===== src/rtl/fitness_pkg.sv =====
// -----------------------------------------------------------------------------
// fitness_pkg
// Shared definitions for the fitness-tracker blocks (step_counter,
// distancecovered, display).
//   - Default parameter values for the step counter.
//   - Output field widths.
//   - The IDLE/RUN activity state used by every block that follows the
//     run/hold toggle.
//   - Small saturating-arithmetic helpers.
// -----------------------------------------------------------------------------
package fitness_pkg;

   localparam int CLK_HZ_DEFAULT      = 100_000_000;
   localparam int STEP_MAX_DEFAULT    = 9999;
   localparam int RATE_THRESH_DEFAULT = 32;

   localparam int STEP_W = 16;   // stepcount width
   localparam int RATE_W = 8;    // steps_last_sec / window count width
   localparam int HI_W   = 4;    // hi_secs width

   typedef enum logic {
      ST_IDLE = 1'b0,
      ST_RUN  = 1'b1
   } run_state_e;

   // Add a single increment to an 8-bit count, sticking at all-ones.
   function automatic logic [RATE_W-1:0] sat_inc8(input logic [RATE_W-1:0] a,
                                                  input logic inc);
      if (a == {RATE_W{1'b1}})
         return a;
      return a + {{(RATE_W-1){1'b0}}, inc};
   endfunction

   // Add one to a 4-bit count, sticking at all-ones.
   function automatic logic [HI_W-1:0] sat_inc4(input logic [HI_W-1:0] a);
      if (a == {HI_W{1'b1}})
         return a;
      return a + {{(HI_W-1){1'b0}}, 1'b1};
   endfunction

endpackage


===== src/rtl/step_counter_if.sv =====
// -----------------------------------------------------------------------------
// step_counter_if
// Groups the step counter's control inputs and status outputs.
//   start          : level input; each rising edge toggles run/hold
//   step_pulse     : asynchronous step indication, one step per rising edge
//   stepcount      : total steps since the last run start
//   steps_last_sec : steps in the most recently completed one-second window
//   hi_secs        : completed windows above the rate threshold
//   running        : high in RUN
//   saturated      : high while stepcount is at its ceiling
// master drives start/step_pulse (sensor side), slave is the counter.
// -----------------------------------------------------------------------------
interface step_counter_if;
   import fitness_pkg::*;

   logic              start;
   logic              step_pulse;
   logic [STEP_W-1:0] stepcount;
   logic [RATE_W-1:0] steps_last_sec;
   logic [HI_W-1:0]   hi_secs;
   logic              running;
   logic              saturated;

   modport master (
      output start, step_pulse,
      input  stepcount, steps_last_sec, hi_secs, running, saturated
   );

   modport slave (
      input  start, step_pulse,
      output stepcount, steps_last_sec, hi_secs, running, saturated
   );

endinterface


===== src/rtl/pulse_sync.sv =====
// -----------------------------------------------------------------------------
// pulse_sync
// Two-flop synchronizer followed by a rising-edge detector with a registered,
// single-cycle output pulse.
//   i_clk   : clock
//   i_rst   : synchronous active-high reset, clears every flop
//   i_async : asynchronous level input
//   o_pulse : one-cycle pulse per rising edge of i_async
// A rising edge first sampled on clock edge N shows o_pulse high during the
// cycle after edge N+2, so a consumer acts on it at edge N+3. A level held
// high for any length of time produces exactly one pulse.
// -----------------------------------------------------------------------------
module pulse_sync (
   input  logic i_clk,
   input  logic i_rst,
   input  logic i_async,
   output logic o_pulse
);

   // r_sh[0] metastability flop, r_sh[1] synchronized level, r_sh[2] history
   logic [2:0] r_sh;
   logic       r_pulse;

   always_ff @(posedge i_clk) begin
      if (i_rst) begin
         r_sh    <= '0;
         r_pulse <= 1'b0;
      end else begin
         r_sh    <= {r_sh[1:0], i_async};
         r_pulse <= r_sh[1] & ~r_sh[2];
      end
   end

   assign o_pulse = r_pulse;

endmodule


===== src/rtl/step_counter.sv =====
// -----------------------------------------------------------------------------
// step_counter
// Pedometer core: counts synchronized step edges while running, tracks the
// step rate over fixed one-second windows and counts high-activity seconds.
//   clk   : system clock, all state changes on its rising edge
//   reset : synchronous active-high reset
//   bus   : step_counter_if.slave (start, step_pulse in; stepcount,
//           steps_last_sec, hi_secs, running, saturated out)
// Parameters:
//   CLK_HZ      : clock cycles per one-second window
//   STEP_MAX    : stepcount ceiling
//   RATE_THRESH : a window with strictly more steps than this is "high"
// Start edges toggle IDLE <-> RUN. Entering RUN clears every count; leaving
// RUN freezes everything. A start edge always takes priority over a step
// edge or a window close in the same cycle.
// -----------------------------------------------------------------------------
module step_counter
   import fitness_pkg::*;
#(
   parameter int CLK_HZ      = CLK_HZ_DEFAULT,
   parameter int STEP_MAX    = STEP_MAX_DEFAULT,
   parameter int RATE_THRESH = RATE_THRESH_DEFAULT
) (
   input  logic         clk,
   input  logic         reset,
   step_counter_if.slave bus
);

   localparam int                CYC_W      = (CLK_HZ > 1) ? $clog2(CLK_HZ) : 1;
   localparam logic [CYC_W-1:0]  CYC_LAST   = CYC_W'(CLK_HZ - 1);
   localparam logic [STEP_W-1:0] STEP_MAX_V = STEP_W'(STEP_MAX);

   run_state_e        r_state;
   logic              r_start_d;    // start level from the previous cycle
   logic              r_start_vld;  // r_start_d holds a real post-reset sample
   logic [STEP_W-1:0] r_stepcount;
   logic [RATE_W-1:0] r_last;
   logic [HI_W-1:0]   r_hi;
   logic [RATE_W-1:0] r_win;
   logic [CYC_W-1:0]  r_cyc;

   logic              w_step;
   logic              w_start_edge;
   logic              w_close;
   logic [RATE_W-1:0] w_win_next;

   pulse_sync u_step_sync (
      .i_clk   (clk),
      .i_rst   (reset),
      .i_async (bus.step_pulse),
      .o_pulse (w_step)
   );

   // The first cycle after reset has no valid start history, so a start that
   // was already high through reset is not mistaken for a rising edge.
   assign w_start_edge = bus.start & ~r_start_d & r_start_vld;

   assign w_close    = (r_cyc == CYC_LAST);
   // Window count including a step landing in this very cycle; on a close
   // this is the value published, so that step is not lost.
   assign w_win_next = sat_inc8(r_win, w_step);

   always_ff @(posedge clk) begin
      if (reset) begin
         r_state     <= ST_IDLE;
         r_start_d   <= 1'b0;
         r_start_vld <= 1'b0;
         r_stepcount <= '0;
         r_last      <= '0;
         r_hi        <= '0;
         r_win       <= '0;
         r_cyc       <= '0;
      end else begin
         r_start_d   <= bus.start;
         r_start_vld <= 1'b1;

         if (w_start_edge) begin
            // Start wins: any step edge or window close this cycle is dropped.
            if (r_state == ST_IDLE) begin
               r_state     <= ST_RUN;
               r_stepcount <= '0;
               r_last      <= '0;
               r_hi        <= '0;
               r_win       <= '0;
               r_cyc       <= '0;
            end else begin
               r_state <= ST_IDLE;
            end
         end else if (r_state == ST_RUN) begin
            if (w_step && (r_stepcount < STEP_MAX_V))
               r_stepcount <= r_stepcount + STEP_W'(1);

            if (w_close) begin
               r_cyc  <= '0;
               r_win  <= '0;
               r_last <= w_win_next;
               if (int'(w_win_next) > RATE_THRESH)
                  r_hi <= sat_inc4(r_hi);
            end else begin
               r_cyc <= r_cyc + CYC_W'(1);
               r_win <= w_win_next;
            end
         end
      end
   end

   assign bus.stepcount      = r_stepcount;
   assign bus.steps_last_sec = r_last;
   assign bus.hi_secs        = r_hi;
   assign bus.running        = (r_state == ST_RUN);
   assign bus.saturated      = (r_stepcount == STEP_MAX_V);

endmodule


===== src/flat_wrapper.sv =====
// flat-port wrapper written by rule: the top's interface ports become plain ports
module step_counter_flat import fitness_pkg::*;
#(
   parameter int CLK_HZ      = CLK_HZ_DEFAULT,
   parameter int STEP_MAX    = STEP_MAX_DEFAULT,
   parameter int RATE_THRESH = RATE_THRESH_DEFAULT
)
  (clk, reset, bus_start, bus_step_pulse, bus_stepcount, bus_steps_last_sec, bus_hi_secs, bus_running, bus_saturated);
  step_counter_if bus_i ();
  input  logic clk;
  input  logic reset;
  input wire logic [$bits(bus_i.start)-1:0] bus_start;
  input wire logic [$bits(bus_i.step_pulse)-1:0] bus_step_pulse;
  output wire logic [$bits(bus_i.stepcount)-1:0] bus_stepcount;
  output wire logic [$bits(bus_i.steps_last_sec)-1:0] bus_steps_last_sec;
  output wire logic [$bits(bus_i.hi_secs)-1:0] bus_hi_secs;
  output wire logic [$bits(bus_i.running)-1:0] bus_running;
  output wire logic [$bits(bus_i.saturated)-1:0] bus_saturated;
  assign bus_i.start = bus_start;
  assign bus_i.step_pulse = bus_step_pulse;
  assign bus_stepcount = bus_i.stepcount;
  assign bus_steps_last_sec = bus_i.steps_last_sec;
  assign bus_hi_secs = bus_i.hi_secs;
  assign bus_running = bus_i.running;
  assign bus_saturated = bus_i.saturated;
  step_counter #(.CLK_HZ(CLK_HZ), .STEP_MAX(STEP_MAX), .RATE_THRESH(RATE_THRESH)) u_core (.clk(clk), .reset(reset), .bus(bus_i));
endmodule

===== config.mk =====
export PLATFORM = asap7
export DESIGN_NAME = step_counter_flat
export DESIGN_NICKNAME = d
export VERILOG_FILES = /design/src/rtl/fitness_pkg.sv /design/src/rtl/step_counter_if.sv /design/src/rtl/pulse_sync.sv /design/src/rtl/step_counter.sv /design/src/flat_wrapper.sv
export SDC_FILE = /design/constraint.sdc
export NUM_CORES = 1
export LEC_CHECK = 0
export ABC_AREA = 1
export BUFFER_PORTS_ARGS = -buffer_cell BUFx2_ASAP7_75t_R
export CORE_MARGIN = 1.5
export CORE_UTILIZATION = 30
export CORNER = TC
export DETAILED_ROUTE_END_ITERATION = 8
export PLACE_DENSITY_LB_ADDON = 0.12
export SLEW_MARGIN = 5
export SYNTH_ARGS = -nofsm -noshare
export SYNTH_HDL_FRONTEND = slang
export SYNTH_HIERARCHICAL = 1
export SYNTH_MINIMUM_KEEP_SIZE = 0
export SYNTH_SLANG_ARGS = --single-unit

===== constraint.sdc =====
# times in ps, capacitances in fF
create_clock -name clk -period 430 [get_ports clk]
set_input_delay 0 -clock clk [delete_from_list [all_inputs] [get_ports clk]]
set_output_delay 0 -clock clk [all_outputs]
set_load 1 [all_outputs]

# After elaboration in Yosys (flattened, before gate mapping)
# Cells that the tools add are included.
dict set report word_totals {
  out_inout_bits 30
  ram_bits 0
  n_memories 0
  romBits 0
  latch_bits 0
  elab_cells 68
  ff_bits 70
  in_bits 4
}
dict set report classes {
  add_sub_neg 4
  order_cmp 2
  n_reduce_logical 9
  shift 0
  n_bitwise 5
  mux 32
  div_mod_pow 0
  mul 0
  eq_ne 6
}
# operator n
set ops {}
lappend ops {{27-bit 2-to-1 mux} 4}
lappend ops {{8-bit 2-to-1 mux} 9}
lappend ops {{16-bit 2-to-1 mux} 4}
lappend ops {{27-bit by 1-bit adder with 27-bit output (second input constant)} 1}
lappend ops {{27-bit == test (second input constant)} 1}
lappend ops {{4-bit 2-to-1 mux} 6}
lappend ops {{16-bit by 1-bit adder with 16-bit output (second input constant)} 1}
lappend ops {{16-bit by 14-bit == test with 1-bit output (second input constant)} 1}
lappend ops {{16-bit by 14-bit < comparator with 1-bit output (second input constant)} 1}
lappend ops {{1-bit 2-to-1 mux} 9}
lappend ops {{8-bit by 1-bit adder with 8-bit output} 1}
lappend ops {{8-bit == test (second input constant)} 1}
lappend ops {{8-bit by 6-bit greater-than comparator with 1-bit output (second input constant)} 1}
lappend ops {{2-bit nonzero test} 4}
lappend ops {{3-bit AND reduction} 2}
lappend ops {{5-bit AND reduction} 1}
lappend ops {{4-bit by 1-bit adder with 4-bit output (second input constant)} 1}
lappend ops {{4-bit == test (second input constant)} 1}
lappend ops {{1-bit bitwise AND} 3}
lappend ops {{3-bit by 2-bit inequality test with 1-bit output (second input constant)} 1}
lappend ops {{2-bit inequality test (second input constant)} 1}
lappend ops {{1-bit inverter} 2}
lappend ops {{2-bit AND reduction} 1}
lappend ops {{1-bit logical AND} 1}

# Longest topological paths before layout
# Gate-level depths: netlist of the first run.
dict set report logic_depth {
  depth_word 14
  depth_mapped 13
  depth_no_buf 13
}

# Cells and area by module
# Netlist of the first run, hierarchy kept.
# module instances area_each_um2 cells_each seq_area_each_um2
set by_module_without_submodules {}
lappend by_module_without_submodules {step_counter 1 55.433 473 19.246}
lappend by_module_without_submodules {pulse_sync 1 1.720 11 1.166}

# Worst setup path after synthesis of the first run
# OpenSTA, ideal clock, no wires.
dict set report synth_path {
  path_type {flip-flop to flip-flop}
  start {reg u_core.u_step_sync.r_pulse, in the netlist u_core/u_step_sync/o_pulse}
  end {reg u_core.r_hi[1], in the netlist u_core/bus.hi_secs[1]}
  setup_time_ps 20.3
  n_path_buf 0
  path_stages_with_launch 14
  synth_period_minus_slack_ps 313.2
  path_slack_ps 116.8
  required_ps 409.7
  arrival_time_ps 292.9
  path_cell_list {DFFHQNx1 INVx1 INVx2 NOR2x1 NAND2x1 NOR2x1 NAND2x1 INVx1 OAI21x1 OAI21x1 AOI21x1 OAI21x1 AND2x2 NOR2x2}
}
dict set report synth_between {
  elab_chain_cells 5
}
# element line_no
set synth_rtl {}
lappend synth_rtl {{start, declared} pulse_sync.sv:22} ;# logic r_pulse;
lappend synth_rtl {{start signal, assigned} pulse_sync.sv:30} ;# r_pulse <= r_sh[1] & ~r_sh[2];
lappend synth_rtl {{8-bit by 1-bit adder with 8-bit output} fitness_pkg.sv:31} ;# return a + {{(RATE_W-1){1'b0}}, inc};
lappend synth_rtl {{8-bit 2-to-1 mux} fitness_pkg.sv:31}
lappend synth_rtl {{8-bit by 6-bit greater-than comparator with 1-bit output} step_counter.sv:97} ;# if (int'(w_win_next) > RATE_THRESH)
lappend synth_rtl {{2-bit nonzero test (no line)} --}
lappend synth_rtl {{5-bit AND reduction (no line)} --}
lappend synth_rtl {{end signal, assigned} step_counter.sv:98} ;# r_hi <= sat_inc4(r_hi);
lappend synth_rtl {{end, declared} step_counter.sv:38} ;# logic [HI_W-1:0] r_hi;
# No other way between the ends.
# A chain may end at the register's enable or synchronous reset.

# Worst setup path after layout of the first run
dict set report layout_path {
  start {reg u_core.r_start_vld}
  end {reg u_core.r_stepcount[3], in the netlist u_core/bus.stepcount[3]}
}
dict set report layout_between {
  elab_chain_cells 3
  elab_cells_between_ends 6
  classes_between {1 x eq/ne; 1 x mux; 1 x bitwise; 3 x reduce/logical}
}
# element line_no
set layout_rtl {}
lappend layout_rtl {{start, declared} step_counter.sv:35} ;# logic r_start_vld;
lappend layout_rtl {{start signal, assigned} step_counter.sv:67} ;# r_start_vld <= 1'b0;
lappend layout_rtl {{start signal, assigned} step_counter.sv:75} ;# r_start_vld <= 1'b1;
lappend layout_rtl {{1-bit bitwise AND *} step_counter.sv:56} ;# assign w_start_edge = bus.start & ~r_start_d & r_start_vld;
lappend layout_rtl {{2-bit inequality test (no line) or 2-bit nonzero test (tied branches)} --}
lappend layout_rtl {{3-bit AND reduction (no line)} --}
lappend layout_rtl {{end signal, assigned} step_counter.sv:91} ;# r_stepcount <= r_stepcount + STEP_W'(1);
lappend layout_rtl {{end, declared} step_counter.sv:36} ;# logic [STEP_W-1:0] r_stepcount;
# Mark *: on every way between the ends. The rest lies on a longest branch, timed or not.

==> impl_metrics.json, run 1 <==
{
  "p_comb_frac": 0.059,
  "vias": 3892,
  "period_needed_ps": 356,
  "area_growth_pct": 13.0,
  "synth_top_area_share": 0.357,
  "ys_seq_area_frac": 0.357,
  "clk_latency_ps": 63,
  "postCtsSetupBuffers": 0,
  "hold_path.class": "input pin to register",
  "multi_input_area_um2": 31.4,
  "total_power_uw": 388,
  "start_util": 0.307,
  "ys_ff_latch": 70,
  "post-route-period-util": 0.828,
  "yosys-top-cells-area": "DFFHQNx1 (36%), NOR2x1 (7.7%), INVx1 (6.7%)",
  "grt_pass1_wl_mm": 1.82,
  "regArea_um2": 20.4,
  "skew_ps": 3.69,
  "worst_ep_required_time_ps": 482,
  "track_usage": 0.0498,
  "r2r-start": "u_core/r_start_vld",
  "seqPwrFrac": 0.499,
  "grt_max_degree": 24,
  "cts-root-buf": "BUFx4",
  "tightest_slew_ps": 193,
  "htree_num_levels": 3,
  "ys_warn_count": 34,
  "synth_cell_types": 34,
  "fillerInstances": 927,
  "core_um2": 186,
  "wl_mm": 1.10,
  "synth.avg_cell_area_um2": 0.118,
  "post_drt_wl_per_cell_um": 1.73,
  "drc": 0,
  "gr-total-overflow": 0,
  "dp.cells": 610,
  "final_cells": 634,
  "postLayoutCoreUtil": 0.347,
  "dpl_cell_area_um2": 61.7,
  "power.density_nw_per_um2": 6010,
  "place_congestion": 0.536,
  "die_h_um": 16.8,
  "hp-start": "reset",
  "finalMaxSlewViolations": 0,
  "drtAntennaViolNets": 0,
  "dr.pass1.iters": 4,
  "max_freq_mhz": 2810,
  "path_class": "register to register",
  "worstSetupStartpointType": "register",
  "leakage_uw": 0.0598,
  "num-nets-final": 533,
  "crit_fanout": 18,
  "maxCapViolCount": 0,
  "via_per_inst": 6.14,
  "io_buffers": 33,
  "tritoncts": "done",
  "rows": 50,
  "setup-violations-final": 0,
  "endpoint_kind": "register",
  "final_layout_size_suffix_gt1_frac": 0.268,
  "syn_inst": 484,
  "hold_viol_final": 0,
  "die-area_um2": 282,
  "slew_headroom": 0.396,
  "syn_nets": 488,
  "outcome": "complete, no violations",
  "design_area_um2": 64.6,
  "rsz0062_at_grt": "false",
  "worstPathArrival_ps": 408,
  "drtIter0Drc": 89,
  "critPathLaunch": "u_core/r_start_vld",
  "clkTransAtPathRegs_ps": 23,
  "pin_count": 34,
  "clkPwrFrac": 0.441,
  "swShare": 0.226,
  "syn_area_um2": 57.2,
  "p_sw_uw": 87.4,
  "clkSinkCount": 70,
  "dieWidth_um": 16.8,
  "grt_pass1_vias": 3788,
  "yosys.area.top_type": "DFFHQNx1",
  "cts-buffers-inserted": 9,
  "dpl.hpwl_um": 841,
  "cts_max_path_buffers": 2,
  "finalSetupTns_ps": 0,
  "num_antenna_cells": 0,
  "peakVddDrop_v": 0.00137,
  "p_int_uw": 300
}
## kinds of logic after synthesis
family / Yosys count / synth area share
AO/OA/AOI/OAI: 100 / 0.194
XOR/XNOR: 2 / 0.00561
buffers and inverters: 104 / 0.0931
flip-flops: 70 / 0.357
AND/OR/NAND/NOR: 208 / 0.351
## Yosys cell counts, drive strengths merged
cell type and count:
DFFHQN 70, OAI21 20, AND3 41, NAND3 6, AO21 23, OR2 3
AO32 2, OR4 3, AOI22 1, NOR3 4, AOI211 1, OA211 5
NAND2 43, XNOR2 1, XOR2 1, NOR2 59, AND5 1, AO22 8
AND4 15, OR3 7, INV 93, BUF 11, AND2 26, AOI21 23
OA21 17
## routing by layer
metal / GRT usage / routed length [um] / up-vias
M3: 0.0953 / 520 / 116
M4: 0.0140 / 54 / 35
M6: 0 / 0 / 0
M7: 0 / 0 / -
M1: - / - / 1657
M5: 0.0166 / 26 / 0
M2: 0.116 / 497 / 2084
## state kept, by name, summed over array words and instances (netlist names)
register / count
u_core/r_cyc: 27
u_core/bus.stepcount: 16
u_core/bus.steps_last_sec: 8
u_core/r_win: 8
u_core/bus.hi_secs: 4
u_core/u_step_sync/r_sh: 3
u_core/bus.running: 1
u_core/r_start_d: 1
u_core/r_start_vld: 1
u_core/u_step_sync/o_pulse: 1
## power by group through the flow
stage	Combinational, uW	Clock (uW)	Sequential (uW)
after CTS	23.4	174	194
after global placement	22.2	0	202
after detailed placement	22.2	0	202
final	23.0	171	194
after global routing	24.6	181	194
after floorplan	19.5	0	202
## through the flow
| stage | hold WS [ps] | setup WS (ps) |
|---|---|---|
| after floorplan | -4.50 | 117 |
| after global placement | 20.0 | 74.2 |
| after detailed placement | 20.5 | 72.4 |
| after CTS | 1.34 | 73.6 |
| after global routing | 2.65 | 59.5 |
| final | 2.18 | 74.1 |
## worst max-delay path, stage by stage (launching register included)
cell,delay [ps]
DFFHQNx1,52
INVx1,9
AND3x2,33
NOR2x2,48
INVx4,22
OR3x1,40
OAI21x1,36
BUFx3,40
NAND2x1,17
NAND2x1,13
AND3x1,25
## placed cells by master (no fill, tap or decap), types with 15 or more instances in the layout
| cell | count |
|---|---|
| INVx1 | 87 |
| DFFHQNx1 | 70 |
| NOR2x1 | 50 |
| BUFx2 | 43 |
| NAND2x1 | 42 |
| AND3x1 | 36 |
| AND2x2 | 25 |
| AOI21x1 | 23 |
| AO21x1 | 23 |
| OAI21x1 | 20 |
| OA21x2 | 17 |
| AND4x1 | 15 |
## final cells by class
type | instances | share of cell area
repair buffers | 45 | 0.0517
flip-flops and latches | 70 | 0.316
well taps | 100 | 0.0452
inverters | 93 | 0.0648
clock buffers | 16 | 0.0355
multi-input cells | 310 | 0.487
## repair_timing
action,4_1_cts,5_1_grt
resized for setup,0,0
endpoints found under the hold margin,10,0
hold buffers,8,0
## final timing paths
path	end	slack, ps	depth (start not counted)
min reg2reg	u_core/u_step_sync/r_sh[1]	49	1
max reg2reg	u_core/bus.stepcount[3]	74	10
max	u_core/bus.stepcount[3]	74	10
min	u_core/bus.stepcount[11]	2	3
Note: power is estimated with default switching activity, not from simulation.
==> run 2: changes to the inputs <==
clock period = 290 ps   (was 430 ps; I/O delays follow)
==> run 2 against run 1 <==
  * The flow now finishes with violations (setup timing)
  * Clock power up 33%
  * Via count up 6.1%
  * Critical path depth up 3
  * Power up 43%
  * First-iteration DRC count down 30%
  * Sequential share of layout area down 3.2 points
==> impl_metrics.json, run 2 (synthesized netlist as in run 1, its figures left out) <==
{
  "outcome": "finished with violations",
  "violations": "setup timing",
  "hold_ws_ps": 3.72,
  "wl_mm": 1.18,
  "p_int_uw": 425,
  "pin_count": 34,
  "crit_path_top_delay_cell": "DFFHQNx1",
  "layout_setup_ws_ps": -2.86,
  "reg2reg_slack_ps": -3,
  "hold_path.class": "input pin to register",
  "io_buffers": 33,
  "cts-root-buf": "BUFx4",
  "grt_max_degree": 20,
  "postLayoutCoreUtil": 0.386,
  "drtAntennaViolNets": 0,
  "final_cells": 701,
  "worstHoldPathCells": 3,
  "worstSetupStartpointType": "register",
  "dp.cells": 671,
  "endpoint_kind": "register",
  "final_layout_size_suffix_gt1_frac": 0.374,
  "p_comb_frac": 0.075,
  "grt_pass1_wl_mm": 1.93,
  "wl_m2_um": 500,
  "drc": 0,
  "clkTransAtPathRegs_ps": 23,
  "via_per_inst": 5.89,
  "layout_common_cells": "INVx1 (85), DFFHQNx1 (70), BUFx3 (65)",
  "multi_input_area_um2": 32.5,
  "cp_slowest_stage_delay_ps": 56,
  "largest_register": "u_core/r_cyc",
  "tightest_slew_ps": 119,
  "period_needed_ps": 293,
  "start_util": 0.307,
  "vias": 4129,
  "p_sw_uw": 130,
  "seqPwrFrac": 0.517,
  "worst_ep_required_time_ps": 341,
  "maxCapViolCount": 0,
  "post_drt_wl_per_cell_um": 1.68,
  "dr.pass1.iters": 2,
  "finalMaxSlewViolations": 0,
  "slew_headroom": 0.627,
  "timing.critical_path.mode_cell": "OAI21x1",
  "cts-buffers-inserted": 9,
  "htree_num_levels": 3,
  "skew_ps": 4.17,
  "die-area_um2": 282,
  "grt_pass1_vias": 4096,
  "post-route-period-util": 1.01,
  "fillerInstances": 964,
  "rows": 50,
  "leakage_uw": 0.0746,
  "power.density_nw_per_um2": 7740,
  "max_freq_mhz": 3410,
  "regArea_um2": 20.4,
  "gr-total-overflow": 0,
  "num_antenna_cells": 0,
  "clkSinkCount": 70,
  "preCtsSetupSlack_ps": -7.12,
  "dieWidth_um": 16.8,
  "dpl.hpwl_um": 912,
  "swShare": 0.234,
  "cp_cell_sequence": "INVx2, INVx2, NOR2x1, NAND2x1, NOR2x1, NAND2x1, INVx1, OAI21x1, OAI21x1, AOI21x1, OAI21x1, AND2x2, NOR2x2",
  "tritoncts": "done",
  "total_power_uw": 556,
  "path_class": "register to register",
  "wl_m4_um": 52,
  "drtIter0Drc": 62,
  "hold_viol_final": 0,
  "cts_max_path_buffers": 2,
  "reg2reg_depth": 13,
  "crit_fanout": 7,
  "rsz0062_at_grt": "true",
  "area_growth_pct": 25.6,
  "clkPwrFrac": 0.408,
  "worstPathArrival_ps": 344,
  "routed-wl-m3_um": 600,
  "die_h_um": 16.8,
  "track_usage": 0.0524,
  "setup-violations-final": 3,
  "num-nets-final": 601,
  "clk_latency_ps": 63,
  "largest_register_ffs": 27,
  "place_congestion": 0.546,
  "peakVddDrop_v": 0.00278,
  "core_um2": 186,
  "layout_commonest_cell": "INVx1"
}
run 2: cell count changes in the layout (fill, tap and decap cells not counted), moves of 2 or more:
cell | previous run | this run
BUFx3 | 4 | 65
BUFx6f | 0 | 7
NAND2x1 | 42 | 35
NAND2x2 | 1 | 8
AND3x1 | 36 | 34
AND3x4 | 1 | 3
BUFx2 | 43 | 41
INVx1 | 87 | 85
INVx3 | 0 | 2
NAND3x1 | 6 | 4
NAND3x2 | 0 | 2
run 2: power groups by stage:
stage	combinational [uW]	sequential, uW	clock, uW
floorplan	28.9	299	0
global placement	38.9	299	0
detailed placement	39.1	299	0
CTS	41.4	287	233
global route	44.4	287	240
finish	41.9	287	227
run 2: repair_timing:
item | 4_1_cts | 5_1_grt
setup buffers | 0 | 7
gates resized for setup | 4 | 14
hold buffers | 8 | 0
endpoints found under the setup margin | 13 | 29
pin swaps | 8 | 13
hold endpoints to repair | 10 | 0
run 2: final cells by class:
cell class / instances / share of cell area
clock buffers: 14 / 0.0266
clock inverters: 1 / 0.00102
inverters: 93 / 0.0589
multi-input cells: 310 / 0.453
flip-flops and latches: 70 / 0.284
well taps: 100 / 0.0406
repair buffers: 113 / 0.135
run 2: worst max-delay path, delay by kind of cell, from the launching register on:
family / cells / cell delay [ps]
AOI/OAI and AO/OA: 4 / 75
buffers and inverters: 3 / 37
DFF: 1 / 56
and+or+nand+nor: 6 / 111
run 2: through the flow:
step	TNS [ps]	cell area, um^2
after floorplan	-97.3	57.6
after global placement	-11.4	67.6
after detailed placement	-21.2	67.6
after CTS	-8.55	70.3
after global routing	-210	71.8
final	-7.45	71.8
run 2: per-layer routing:
layer,part of all wire,global-route usage,vias to the layer above
M4,0.044,0.0159,32
M5,0.020,0.0143,0
M3,0.51,0.109,89
M7,0,0,-
M2,0.43,0.114,2219
M1,-,-,1789
M6,0,0,0
run 2: worst paths after layout:
check,from,to
worst min register to register,u_core/u_step_sync/r_sh[0],u_core/u_step_sync/r_sh[1]
worst max register to register,u_core/u_step_sync/o_pulse,u_core/bus.hi_secs[2]
worst min-delay path,reset,u_core/bus.stepcount[11]
worst max-delay path,u_core/u_step_sync/o_pulse,u_core/bus.hi_secs[2]
==> run 3: changes to the inputs <==
--- a/config.mk
+++ b/config.mk
@@ -8,5 +8,4 @@
 export ABC_AREA = 1
 export BUFFER_PORTS_ARGS = -buffer_cell BUFx2_ASAP7_75t_R
-export CORE_MARGIN = 1.5
 export CORE_UTILIZATION = 30
 export CORNER = TC
==> constraint.sdc (replaced) <==
# times in ps, capacitances in fF
create_clock -name clk -period 240 [get_ports clk]
set_input_delay 0 -clock clk [delete_from_list [all_inputs] [get_ports clk]]
set_output_delay 0 -clock clk [all_outputs]
set_load 5 [all_outputs]
==> run 3 against run 2 <==
  * The run still ends with setup timing unresolved
  * Die area fell by 12%
  * Global-route usage is 1.0 points higher
  * Combinational power is 42% higher
  * First-iteration DRC count up 19%
  * Cell count grew 8.6%
  * Critical path depth down 2
  * Clock skew grew 0.13 ps
==> impl_metrics.json, run 3 (synthesized netlist as in run 1, its figures left out) <==
{
  "dr.pass1.iters": 3,
  "routed-wl-m3_um": 569,
  "crit_path_top_delay_cell": "DFFHQNx1",
  "outcome": "finished with violations",
  "cp_slowest_stage_delay_ps": 62,
  "num_antenna_cells": 0,
  "fillerInstances": 980,
  "hold_path.class": "input pin to register",
  "cts_max_path_buffers": 2,
  "gr-total-overflow": 0,
  "final_cells": 761,
  "area_growth_pct": 37.4,
  "post_drt_wl_per_cell_um": 1.58,
  "skew_ps": 4.30,
  "pin_count": 34,
  "worstHoldPathCells": 5,
  "timing.critical_path.mode_cell": "OAI21x1",
  "die_h_um": 15.8,
  "dpl_cell_area_um2": 72.8,
  "via_per_inst": 5.80,
  "drtAntennaViolNets": 0,
  "design_area_um2": 78.5,
  "critPathLaunch": "u_core/r_win[0]",
  "leakage_uw": 0.0889,
  "reg2reg_depth": 11,
  "max_freq_mhz": 3400,
  "io_buffers": 33,
  "crit_fanout": 7,
  "die-area_um2": 250,
  "wl_mm": 1.20,
  "period_needed_ps": 294,
  "layout_setup_ws_ps": -54.3,
  "drtIter0Drc": 74,
  "largest_register": "u_core/r_cyc",
  "maxCapViolCount": 0,
  "wl_m4_um": 43,
  "grt_max_degree": 16,
  "setup-violations-final": 57,
  "violations": "setup timing",
  "dp.cells": 722,
  "clk_latency_ps": 64,
  "core_um2": 186,
  "largest_register_ffs": 27,
  "cts-buffers-inserted": 9,
  "finalMaxSlewViolations": 0,
  "clkSinkCount": 70,
  "grt_pass1_vias": 4420,
  "endpoint_kind": "register",
  "dieWidth_um": 15.8,
  "worstPathArrival_ps": 345,
  "power.density_nw_per_um2": 8870,
  "place_congestion": 0.556,
  "start_util": 0.307,
  "rsz0062_at_grt": "true",
  "tightest_slew_ps": 57.6,
  "final_layout_size_suffix_gt1_frac": 0.463,
  "htree_num_levels": 3,
  "num-nets-final": 660,
  "r2r-start": "u_core/r_win[0]",
  "grt_pass1_wl_mm": 2.00,
  "cts-root-buf": "BUFx4",
  "layout_common_cells": "BUFx3 (117), INVx1 (76), DFFHQNx1 (70)",
  "cp_cell_sequence": "NOR2x1, NAND2x1, NOR2x1, NAND2x1, INVx1, OAI21x1, OAI21x1, AOI21x1, OAI21x1, AND2x2, NOR2x2",
  "hold_viol_final": 0,
  "wl_m2_um": 551,
  "peakVddDrop_v": 0.00239,
  "path_class": "register to register",
  "drc": 0,
  "worstSetupStartpointType": "register",
  "worst_ep_required_time_ps": 291,
  "dpl.hpwl_um": 940,
  "clkTransAtPathRegs_ps": 24,
  "hp-start": "reset",
  "track_usage": 0.0627,
  "vias": 4412,
  "tritoncts": "done",
  "layout_commonest_cell": "BUFx3",
  "rows": 50,
  "post-route-period-util": 1.23,
  "slew_headroom": 0.820
}
[run 3: worst max-delay path: cells and delay by family (launching register included)]
kind	cells	cell delay, ps
and+or+nand+nor	6	129
buffers and inverters	1	13
DFF	1	62
AOI/OAI and AO/OA	4	77
[run 3: metrics by stage]
step	util	worst slack [ps]	TNS (ps)	hold slack, ps	total power (uW)
finish	0.422	-54.3	-2066	12.1	697
global route	0.422	-71.6	-2665	9.45	718
CTS	0.417	-54.4	-1940	7.13	703
detailed placement	0.392	-59.2	-1810	21.2	414
global placement	0.392	-56.1	-1759	20.6	414
floorplan	-	-70.5	-2190	-4.50	398
[run 3: metal layers]
layer | global-route usage | share of wire
M2 | 0.146 | 0.46
M5 | 0.0216 | 0.032
M7 | 0 | 0
M3 | 0.123 | 0.47
M4 | 0.0153 | 0.036
M6 | 0 | 0
[run 3: final cells by class]
class	count	area, um^2	area share
clock buffer	16	2.13	0.0271
inverter	93	4.39	0.0559
multi-input combinational	310	33.5	0.427
sequential	70	20.4	0.260
tap	100	2.92	0.0371
timing repair buffer	172	15.2	0.193
[run 3: what timing repair did]
| item | 4_1_cts | 5_1_grt |
|---|---|---|
| setup buffers | 9 | 6 |
| pin swaps | 58 | 27 |
| hold buffers | 10 | 0 |
| setup endpoints to repair | 56 | 60 |
| resized for setup | 27 | 14 |
| endpoints found under the hold margin | 7 | 0 |
[run 3: path summary, 6_finish.rpt]
kind / slack (ps) / to
hold / removal: 12 / u_core/bus.stepcount[11]
hold reg to reg: 50 / u_core/u_step_sync/r_sh[1]
setup / recovery: -54 / u_core/bus.hi_secs[2]
setup reg to reg: -54 / u_core/bus.hi_secs[2]
[run 3: where the power goes]
group / total [uW] / switching (uW) / internal [uW]
clock network: 291 / 125 / 166
logic: 59.3 / 35.6 / 23.7
registers: 347 / 1.44 / 345
